--- src/rtl/ppi_pkg.sv ---
// rtl/ppi_pkg.sv - shared types and constants for the PPI bus interface
package ppi_pkg;

    typedef enum logic [1:0] {
        IDLE   = 2'd0,
        WR_ACT = 2'd1,
        RD_ACT = 2'd2
    } ppi_state_e;

    localparam logic [1:0] ADDR_A    = 2'b00;
    localparam logic [1:0] ADDR_B    = 2'b01;
    localparam logic [1:0] ADDR_C    = 2'b10;
    localparam logic [1:0] ADDR_CTRL = 2'b11;

    localparam logic [7:0] CTRL_RESET = 8'h9B;

    // A control byte with D7 set is a mode word; D7 clear is a bit set/reset command.
    function automatic logic is_mode_word(input logic [7:0] b);
        return b[7];
    endfunction

endpackage

--- src/rtl/ppi_sync2.sv ---
// rtl/ppi_sync2.sv - two-flop synchronizer for active-low CPU strobes
module ppi_sync2 (
    input  logic clk,
    input  logic rst_n,
    input  logic d_i,
    output logic q_o
);

    logic meta_q;
    logic sync_q;

    // Reset to 1 so that strobes read as inactive while in reset.
    always_ff @(posedge clk or negedge rst_n) begin
        if (!rst_n) begin
            meta_q <= 1'b1;
            sync_q <= 1'b1;
        end else begin
            meta_q <= d_i;
            sync_q <= meta_q;
        end
    end

    assign q_o = sync_q;

endmodule

--- src/rtl/ppi_bus_interface.sv ---
// rtl/ppi_bus_interface.sv - CPU-side bus interface of an 8255-style PPI
module ppi_bus_interface
    import ppi_pkg::*;
(
    input  logic       clk,
    input  logic       rst_n,
    input  logic       cs_n,
    input  logic       rd_n,
    input  logic       wr_n,
    input  logic [1:0] addr,
    input  logic [7:0] data_in,
    input  logic [7:0] port_a_in,
    input  logic [7:0] port_b_in,
    input  logic [7:0] port_c_in,
    output logic [7:0] data_out,
    output logic       data_oe,
    output logic       control_logic,
    output logic [7:0] bus_cpu,
    output logic [7:0] ctrl_word,
    output logic       wr_a,
    output logic       wr_b,
    output logic       wr_c,
    output logic [7:0] wr_data
);

    logic cs_s;
    logic rd_s;
    logic wr_s;

    ppi_state_e state_q;
    ppi_state_e state_d;

    logic cap_en;
    logic commit;
    logic rd_en;

    logic [1:0] addr_cap_q;
    logic [7:0] data_cap_q;
    logic [7:0] data_out_q;
    logic [7:0] ctrl_word_q;
    logic [7:0] bus_cpu_q;
    logic [7:0] wr_data_q;
    logic       wr_a_q;
    logic       wr_b_q;
    logic       wr_c_q;
    logic       control_logic_q;

    ppi_sync2 u_sync_cs (.clk(clk), .rst_n(rst_n), .d_i(cs_n), .q_o(cs_s));
    ppi_sync2 u_sync_rd (.clk(clk), .rst_n(rst_n), .d_i(rd_n), .q_o(rd_s));
    ppi_sync2 u_sync_wr (.clk(clk), .rst_n(rst_n), .d_i(wr_n), .q_o(wr_s));

    // State register.
    always_ff @(posedge clk or negedge rst_n) begin
        if (!rst_n) begin
            state_q <= IDLE;
        end else begin
            state_q <= state_d;
        end
    end

    // Next state: write beats read when both strobes are low; busy states ignore the other strobe.
    always_comb begin
        state_d = state_q;
        case (state_q)
            IDLE: begin
                if (!cs_s && !wr_s) begin
                    state_d = WR_ACT;
                end else if (!cs_s && !rd_s) begin
                    state_d = RD_ACT;
                end
            end
            WR_ACT: begin
                if (wr_s || cs_s) begin
                    state_d = IDLE;
                end
            end
            RD_ACT: begin
                if (rd_s || cs_s) begin
                    state_d = IDLE;
                end
            end
            default: state_d = IDLE;
        endcase
    end

    // FSM outputs: capture while a write is held, commit on write exit, read mux while reading.
    always_comb begin
        cap_en  = 1'b0;
        commit  = 1'b0;
        rd_en   = 1'b0;
        data_oe = 1'b0;
        case (state_q)
            IDLE: begin
                cap_en = (state_d == WR_ACT);
                rd_en  = (state_d == RD_ACT);
            end
            WR_ACT: begin
                cap_en = (state_d == WR_ACT);
                commit = (state_d == IDLE);
            end
            RD_ACT: begin
                data_oe = 1'b1;
                rd_en   = (state_d == RD_ACT);
            end
            default: begin
                cap_en = 1'b0;
            end
        endcase
    end

    // Latch the most recent address/data seen while the write strobe is held.
    always_ff @(posedge clk or negedge rst_n) begin
        if (!rst_n) begin
            addr_cap_q <= 2'b00;
            data_cap_q <= 8'h00;
        end else if (cap_en) begin
            addr_cap_q <= addr;
            data_cap_q <= data_in;
        end
    end

    // Commit the captured write as a single-cycle strobe and update control registers.
    always_ff @(posedge clk or negedge rst_n) begin
        if (!rst_n) begin
            wr_a_q          <= 1'b0;
            wr_b_q          <= 1'b0;
            wr_c_q          <= 1'b0;
            control_logic_q <= 1'b0;
            wr_data_q       <= 8'h00;
            bus_cpu_q       <= CTRL_RESET;
            ctrl_word_q     <= CTRL_RESET;
        end else begin
            wr_a_q          <= 1'b0;
            wr_b_q          <= 1'b0;
            wr_c_q          <= 1'b0;
            control_logic_q <= 1'b0;
            if (commit) begin
                case (addr_cap_q)
                    ADDR_A: begin
                        wr_a_q    <= 1'b1;
                        wr_data_q <= data_cap_q;
                    end
                    ADDR_B: begin
                        wr_b_q    <= 1'b1;
                        wr_data_q <= data_cap_q;
                    end
                    ADDR_C: begin
                        wr_c_q    <= 1'b1;
                        wr_data_q <= data_cap_q;
                    end
                    ADDR_CTRL: begin
                        control_logic_q <= 1'b1;
                        bus_cpu_q       <= data_cap_q;
                        if (is_mode_word(data_cap_q)) begin
                            ctrl_word_q <= data_cap_q;
                        end
                    end
                    default: begin
                        wr_data_q <= wr_data_q;
                    end
                endcase
            end
        end
    end

    // Read data follows addr while the read stays active and holds once it ends.
    always_ff @(posedge clk or negedge rst_n) begin
        if (!rst_n) begin
            data_out_q <= 8'h00;
        end else if (rd_en) begin
            case (addr)
                ADDR_A:  data_out_q <= port_a_in;
                ADDR_B:  data_out_q <= port_b_in;
                ADDR_C:  data_out_q <= port_c_in;
                default: data_out_q <= ctrl_word_q;
            endcase
        end
    end

    assign data_out      = data_out_q;
    assign control_logic = control_logic_q;
    assign bus_cpu       = bus_cpu_q;
    assign ctrl_word     = ctrl_word_q;
    assign wr_a          = wr_a_q;
    assign wr_b          = wr_b_q;
    assign wr_c          = wr_c_q;
    assign wr_data       = wr_data_q;

endmodule

--- config.mk ---
export PLATFORM = ihp-sg13g2
export DESIGN_NAME = ppi_bus_interface
export DESIGN_NICKNAME = d
export VERILOG_FILES = /design/src/rtl/ppi_pkg.sv /design/src/rtl/ppi_sync2.sv /design/src/rtl/ppi_bus_interface.sv
export SDC_FILE = /design/constraint.sdc
export NUM_CORES = 1
export LEC_CHECK = 0
export ABC_CLOCK_PERIOD_IN_PS = 800
export BUFFER_PORTS_ARGS = -buffer_cell sg13g2_buf_2
export CAP_MARGIN = 25
export CELL_PAD_IN_SITES_DETAIL_PLACEMENT = 0
export CELL_PAD_IN_SITES_GLOBAL_PLACEMENT = 1
export CORE_MARGIN = 30
export CORE_UTILIZATION = 38
export CTS_CLUSTER_DIAMETER = 100
export CTS_CLUSTER_SIZE = 5
export DETAILED_ROUTE_END_ITERATION = 10
export HOLD_SLACK_MARGIN = 0.06
export PLACE_DENSITY_LB_ADDON = 0.1
export SYNTH_ARGS = -nofsm -noshare
export SYNTH_HDL_FRONTEND = slang
export SYNTH_SLANG_ARGS = --single-unit
--- constraint.sdc ---
create_clock -name clk -period 0.8 [get_ports clk]
set_input_delay 0.08 -clock clk [delete_from_list [all_inputs] [get_ports clk]]
set_output_delay 0.08 -clock clk [all_outputs]
set_load 0.1 [all_outputs]
==> results.md, run 1 <==
* Status: finished, violations left
* Failing checks: negative setup slack
* #FFs+latches synth at 53
* # diodes at 0
* Via count at 1474
* Drt pass-1 iters at 4
* Final Hold Vio Count at 0
* Largest net degree at the start of global routing at 9
* Die Width at between 150 and 200 um
* Max IR drop VDD at 12.2 mV
* HPWL Detailed at 7250 um
* Gpl congestion at approximately 0.56
* Register-to-Register Path Depth at 4
* Routed WL at 8810 um
* Worst Path Max Fanout at 8
* Clock Skew at ~0.0034 ns
* Setup tns final at -2.08 ns
* Initial core utilization at 0.385
* RSZ-0062 raised after global routing: true
* Htree depth at 3
* CP Capture Type: flip-flop
* Peak Freq at ~1100 MHz
* Synth warnings at 1
* Seq/Total Area, Yosys at 0.646
* Reg2reg start: state_q[0]
* Fraction of layout cells with a size suffix above 1 at 0.447
* Max stage delay on crit path at 0.20 ns
* Vias per cell at 5.54
* Clock Path Buffers at 2
* Synthesized net count at around 190
* Max-fanout violation count at 0
* Synthesis-to-finish area growth at 34.1%
* Die area at roughly 27000 um^2
* Core box area at between 10000 and 15000 um^2
* Total power at between 9 and 10 mW
* Clock root cell: buf_4
* Port Buf Inserts at 74
* Critical Path RT at between 0.9 and 1 ns
* Leak at around 360 nW
* Mapped Cells at between 100 and 150
* DRT iter0 DRCs at 83
* Ports at 76
* CP startpoint kind: flip-flop
* Antenna Nets Post-Route at 0
* DRC at 0
* Global-route wire length before repair at between 10000 and 15000 um
* Power Dens Cells at ~1800 nW/um^2
* Area of the mapped netlist at 4020 um^2
* Slew margin rel. at 0.910
* Crit share post-route at 1.11
* GR Overflow Total at 0
* CTS Buf Count at 9
* Num Clock Sinks at 53
* Critical path's slowest cell: dfrbpq_2
* Setup ws final at -0.0857 ns
* WP data arrival at 1.00 ns
* Synth unique cells at 18
* Max-slew violations at 0
* Die Span Y at ~160 um
* MaxCap Viol Count at 0
* Final setup fails at 42
* WL/cell at approximately 33 um
* Antenna violations before repair at 0
* Worst-path clk slew at 0.05 ns
* Hold Crit Class: in -> async
* Number of global-route vias before repair at around 1700
* Fin nets at roughly 300
* Syn_area_per_cell at approximately 27 um^2
* Worst skew pair latency at ~0.23 ns
* Worst Setup Path Type: reg -> reg
* Number of well taps at 0
* Most frequent cells in the layout: 73 x buf_2, 48 x dfrbpq_1, 43 x mux2_1
* Post-layout min period at 0.886 ns
* CTS tree: done
* Leading cell type in the layout, fill and taps excluded: buf_2
* Reg2reg end: wr_data[1]
* Total track usage at 0.0460
* Final core occ at 0.516
* Num rows at 27
* Worst-Margin Slew at about 0.22 ns
* Critical-path cell list: nor2b_2 -> nand3b_1 -> buf_8 -> mux2_1
* Worst R2R Setup Slack at -0.09 ns
## worst max-delay path, delay by kind of cell, from the launching register on
kind,cells,cell delay [ns]
buffers and inverters,1,0.13
and+or+nand+nor,2,0.30
muxes,1,0.13
DFF,1,0.20
## where the power goes
group          internal, mW  switching, mW  total [mW]
logic                  1.04           2.86        3.90
registers              4.60          0.303        4.90
clock network         0.468          0.560        1.03
total                  6.10           3.72        9.83
## layout make-up
type | instances | area, um^2
clock inverter | 3 | 16.3
tie | 1 | 7.26
clock buffer | 12 | 152
multi-input combinational | 66 | 1240
inverter | 21 | 127
fill | 571 | 5050
timing repair buffer | 110 | 1240
sequential | 53 | 2610
## cells by family (layout without fill, tap and decap cells)
| kind of cell | Yosys count | after routing | synth area share |
|---|---|---|---|
| buf+inv | 29 | 146 | 0.0551 |
| flops | 53 | 53 | 0.646 |
| mux | 50 | 50 | 0.260 |
| other cells | 1 | 1 | 0.00181 |
| simple gates | 16 | 16 | 0.0366 |
## how the worst max path moves through the flow
stage,cells past startpoint,start,slack [ns],to
floorplan,3,ctrl_word[0],0.02,data_out[0]
global placement,4,state_q[1],-0.03,data_out[4]
global route,4,state_q[0],-0.14,ctrl_word[2]
finish,4,state_q[0],-0.09,wr_data[1]
detailed placement,4,state_q[0],-0.09,wr_data[1]
CTS,4,state_q[0],-0.09,wr_data[5]
## per-stage QoR
stage,setup WS [ns],area [um^2],hold slack [ns],std cells
after global routing,-0.138,5390,0.0629,266
after CTS,-0.0877,5280,0.0805,266
final,-0.0857,5390,0.0816,266
after detailed placement,-0.0865,4900,0.184,239
after global placement,-0.0268,4900,0.190,239
after floorplan,0.0168,4040,0.131,149
## flip-flops by register name, summed over array words and instances (netlist names), 2 cells and up
register and count:
ctrl_word 7, bus_cpu 8, data_out 8, wr_data 8
data_cap_q 8, addr_cap_q 2, state_q 2
## routing by layer
| layer | wire, um | vias up | track usage |
|---|---|---|---|
| Metal5 | 0 | - | 0 |
| Metal4 | 21 | 0 | 0 |
| Metal3 | 4100 | 6 | 0.0750 |
| Metal2 | 4680 | 685 | 0.113 |
| Metal1 | - | 783 | - |
## synthesized netlist by cell type
cell / count / share of area
and2_1: 1 / 0.0023
buf_1: 1 / 0.0018
buf_2: 2 / 0.0045
buf_4: 4 / 0.014
buf_8: 1 / 0.0059
dfrbpq_1: 53 / 0.65
inv_1: 21 / 0.028
mux2_1: 43 / 0.19
mux4_1: 7 / 0.066
nand2_1: 4 / 0.0072
nand3_1: 1 / 0.0023
nand3b_1: 1 / 0.0032
nand4_1: 1 / 0.0027
nor2b_1: 2 / 0.0045
nor2b_2: 1 / 0.0032
nor3_1: 4 / 0.0090
or2_1: 1 / 0.0023
tiehi: 1 / 0.0018
## repair_timing
action	4_1_cts	5_1_grt
setup buffers	1	2
pin swaps	1	3
resized for setup	5	20
hold buffers	11	0
endpoints found under the hold margin	11	0
setup endpoints to repair	42	53
Note: power is estimated with default switching activity, not from simulation.
==> run 2: changes to the inputs <==
==> constraint.sdc (replaced) <==
create_clock -name clk -period 0.8 [get_ports clk]
set_input_delay 0.08 -clock clk [delete_from_list [all_inputs] [get_ports clk]]
set_output_delay 0.08 -clock clk [all_outputs]
set_load 0.01 [all_outputs]
==> results.md, run 2 (synthesis results as in run 1) <==
* Failing checks: negative setup slack
* GR Overflow Total at 0
* Non-filler cells, final at approximately 270
* Slew margin rel. at 0.922
* Critical Path RT at a little over 0.9 ns
* RSZ-0062 raised after global routing: true
* Port Buf Inserts at 74
* Via count at 1432
* Initial core utilization at 0.385
* Status: finished, violations left
* Reg2reg end: wr_data[1]
* Fin nets at around 300
* Worst R2R Setup Slack at -0.04 ns
* Reg2reg start: state_q[0]
* Metal3 WL at approximately 4000 um
* Htree depth at 3
* GRT busiest layer: Metal2
* Die Span Y at approximately 160 um
* Clock Skew at roughly 0.0035 ns
* Clock root cell: buf_4
* Peak Freq at around 1200 MHz
* Total power at about 7.4 mW
* Final setup fails at 23
* Core box area at between 10000 and 15000 um^2
* Leak at ~360 nW
* Worst-Margin Slew at approximately 0.20 ns
* Worst-path clk slew at approximately 0.05 ns
* Drt pass-1 iters at 4
* HPWL Detailed at just over 7000 um
* MaxCap Viol Count at 0
* Clock Path Buffers at 2
* Max-slew violations at 0
* Final Hold Vio Count at 0
* WL/cell at 32.6 um
* Cells after DPL at 240
* Max-fanout violation count at 0
* Worst skew pair latency at ~0.24 ns
* Worst Setup Path Type: reg -> reg
* DRT iter0 DRCs at 54
* DR WL Metal4 at 11 um
* CTS tree: done
* Total track usage at 0.0455
* Metal4 usage at 0
* Global-route wire length before repair at ~13000 um
* Final core occ at 0.505
* Ports at between 70 and 80
* # diodes at 0
* CP Capture Type: flip-flop
* Most frequent cells in the layout: 80 x buf_2, 51 x dfrbpq_1, 43 x mux2_1
* Metal2 WL at about 4600 um
* Hold Crit Class: in -> async
* Min Hold Slack at approximately 0.18 ns
* Synthesis-to-finish area growth at 31.2%
* Routed WL at 8750 um
* Max IR drop VDD at roughly 17 mV
* Setup tns final at -0.479 ns
* Die Width at 163 um
* GR Layer Usage Metal3 at 0.0750
* WP data arrival at 0.96 ns
* DRC at 0
* Num rows at 27
* Antenna Nets Post-Route at 0
* Die area at about 27000 um^2
* CP startpoint kind: flip-flop
* Gpl congestion at 0.549
* Setup ws final at -0.0396 ns
* Number of well taps at 0
* Register-to-Register Path Depth at 4
* Num Clock Sinks at 53
* Fraction of layout cells with a size suffix above 1 at 0.399
* Antenna violations before repair at 0
* Worst Path Max Fanout at 8
* Crit share post-route at 1.05
* Worst setup path start: state_q[0]
* Leading cell type in the layout, fill and taps excluded: buf_2
* CTS Buf Count at 9
* Metal2 Use GR at 0.111
* Vias per cell at 5.34
* Post-layout min period at 0.840 ns
* Largest net degree at the start of global routing at 9
* Power Dens Cells at 1410 nW/um^2
* Number of global-route vias before repair at 1698
[run 2: worst max-delay path: stages, from the launching register on]
cell and delay, ns:
dfrbpq_2 0.19, nor2b_2 0.13, nand3b_1 0.14, buf_8 0.13, mux2_1 0.14
[run 2: where the power goes]
part           switching (mW)  total (mW)  internal, mW
clock network           0.545       0.971         0.426
registers               0.287        4.87          4.58
logic                   0.649        1.57         0.923
total                    1.48        7.42          5.93
[run 2: layer usage]
layer | part of all wire | up-vias
Metal4 | 0.0013 | 0
Metal3 | 0.47 | 4
Metal1 | - | 787
Metal5 | 0 | -
Metal2 | 0.53 | 641
[run 2: timing repair]
item / in CTS / in global routing
cloned: 0 / 0
endpoints found under the setup margin: 41 / 45
hold buffers: 11 / 0
resized for setup: 5 / 7
endpoints found under the hold margin: 11 / 0
setup buffers: 3 / 2
pin swaps: 3 / 3
[run 2: final cells by class]
cell class,instances,area [um^2]
clock buffers,9,131
clock inverters,3,16.3
fillers,570,5160
inverters,21,114
multi-input cells,66,1220
flip-flops and latches,53,2600
tie cells,1,7.26
repair buffers,115,1180
[run 2: per-stage QoR]
stage / cell area (um^2) / setup WS (ns)
2_1_floorplan: 4020 / 0.0237
3_3_place_gp: 4870 / -0.0305
3_5_place_dp: 4870 / -0.0704
4_1_cts: 5240 / -0.0495
5_1_grt: 5270 / -0.0874
6_report: 5270 / -0.0396
[run 2: worst max path at each step]
stage | endpoint | slack, ns | cells past startpoint
floorplan | ctrl_word[2] | 0.02 | 4
global placement | data_out[1] | -0.03 | 4
detailed placement | data_out[1] | -0.07 | 4
CTS | wr_data[1] | -0.05 | 4
global route | wr_data[1] | -0.09 | 4
finish | wr_data[1] | -0.04 | 4
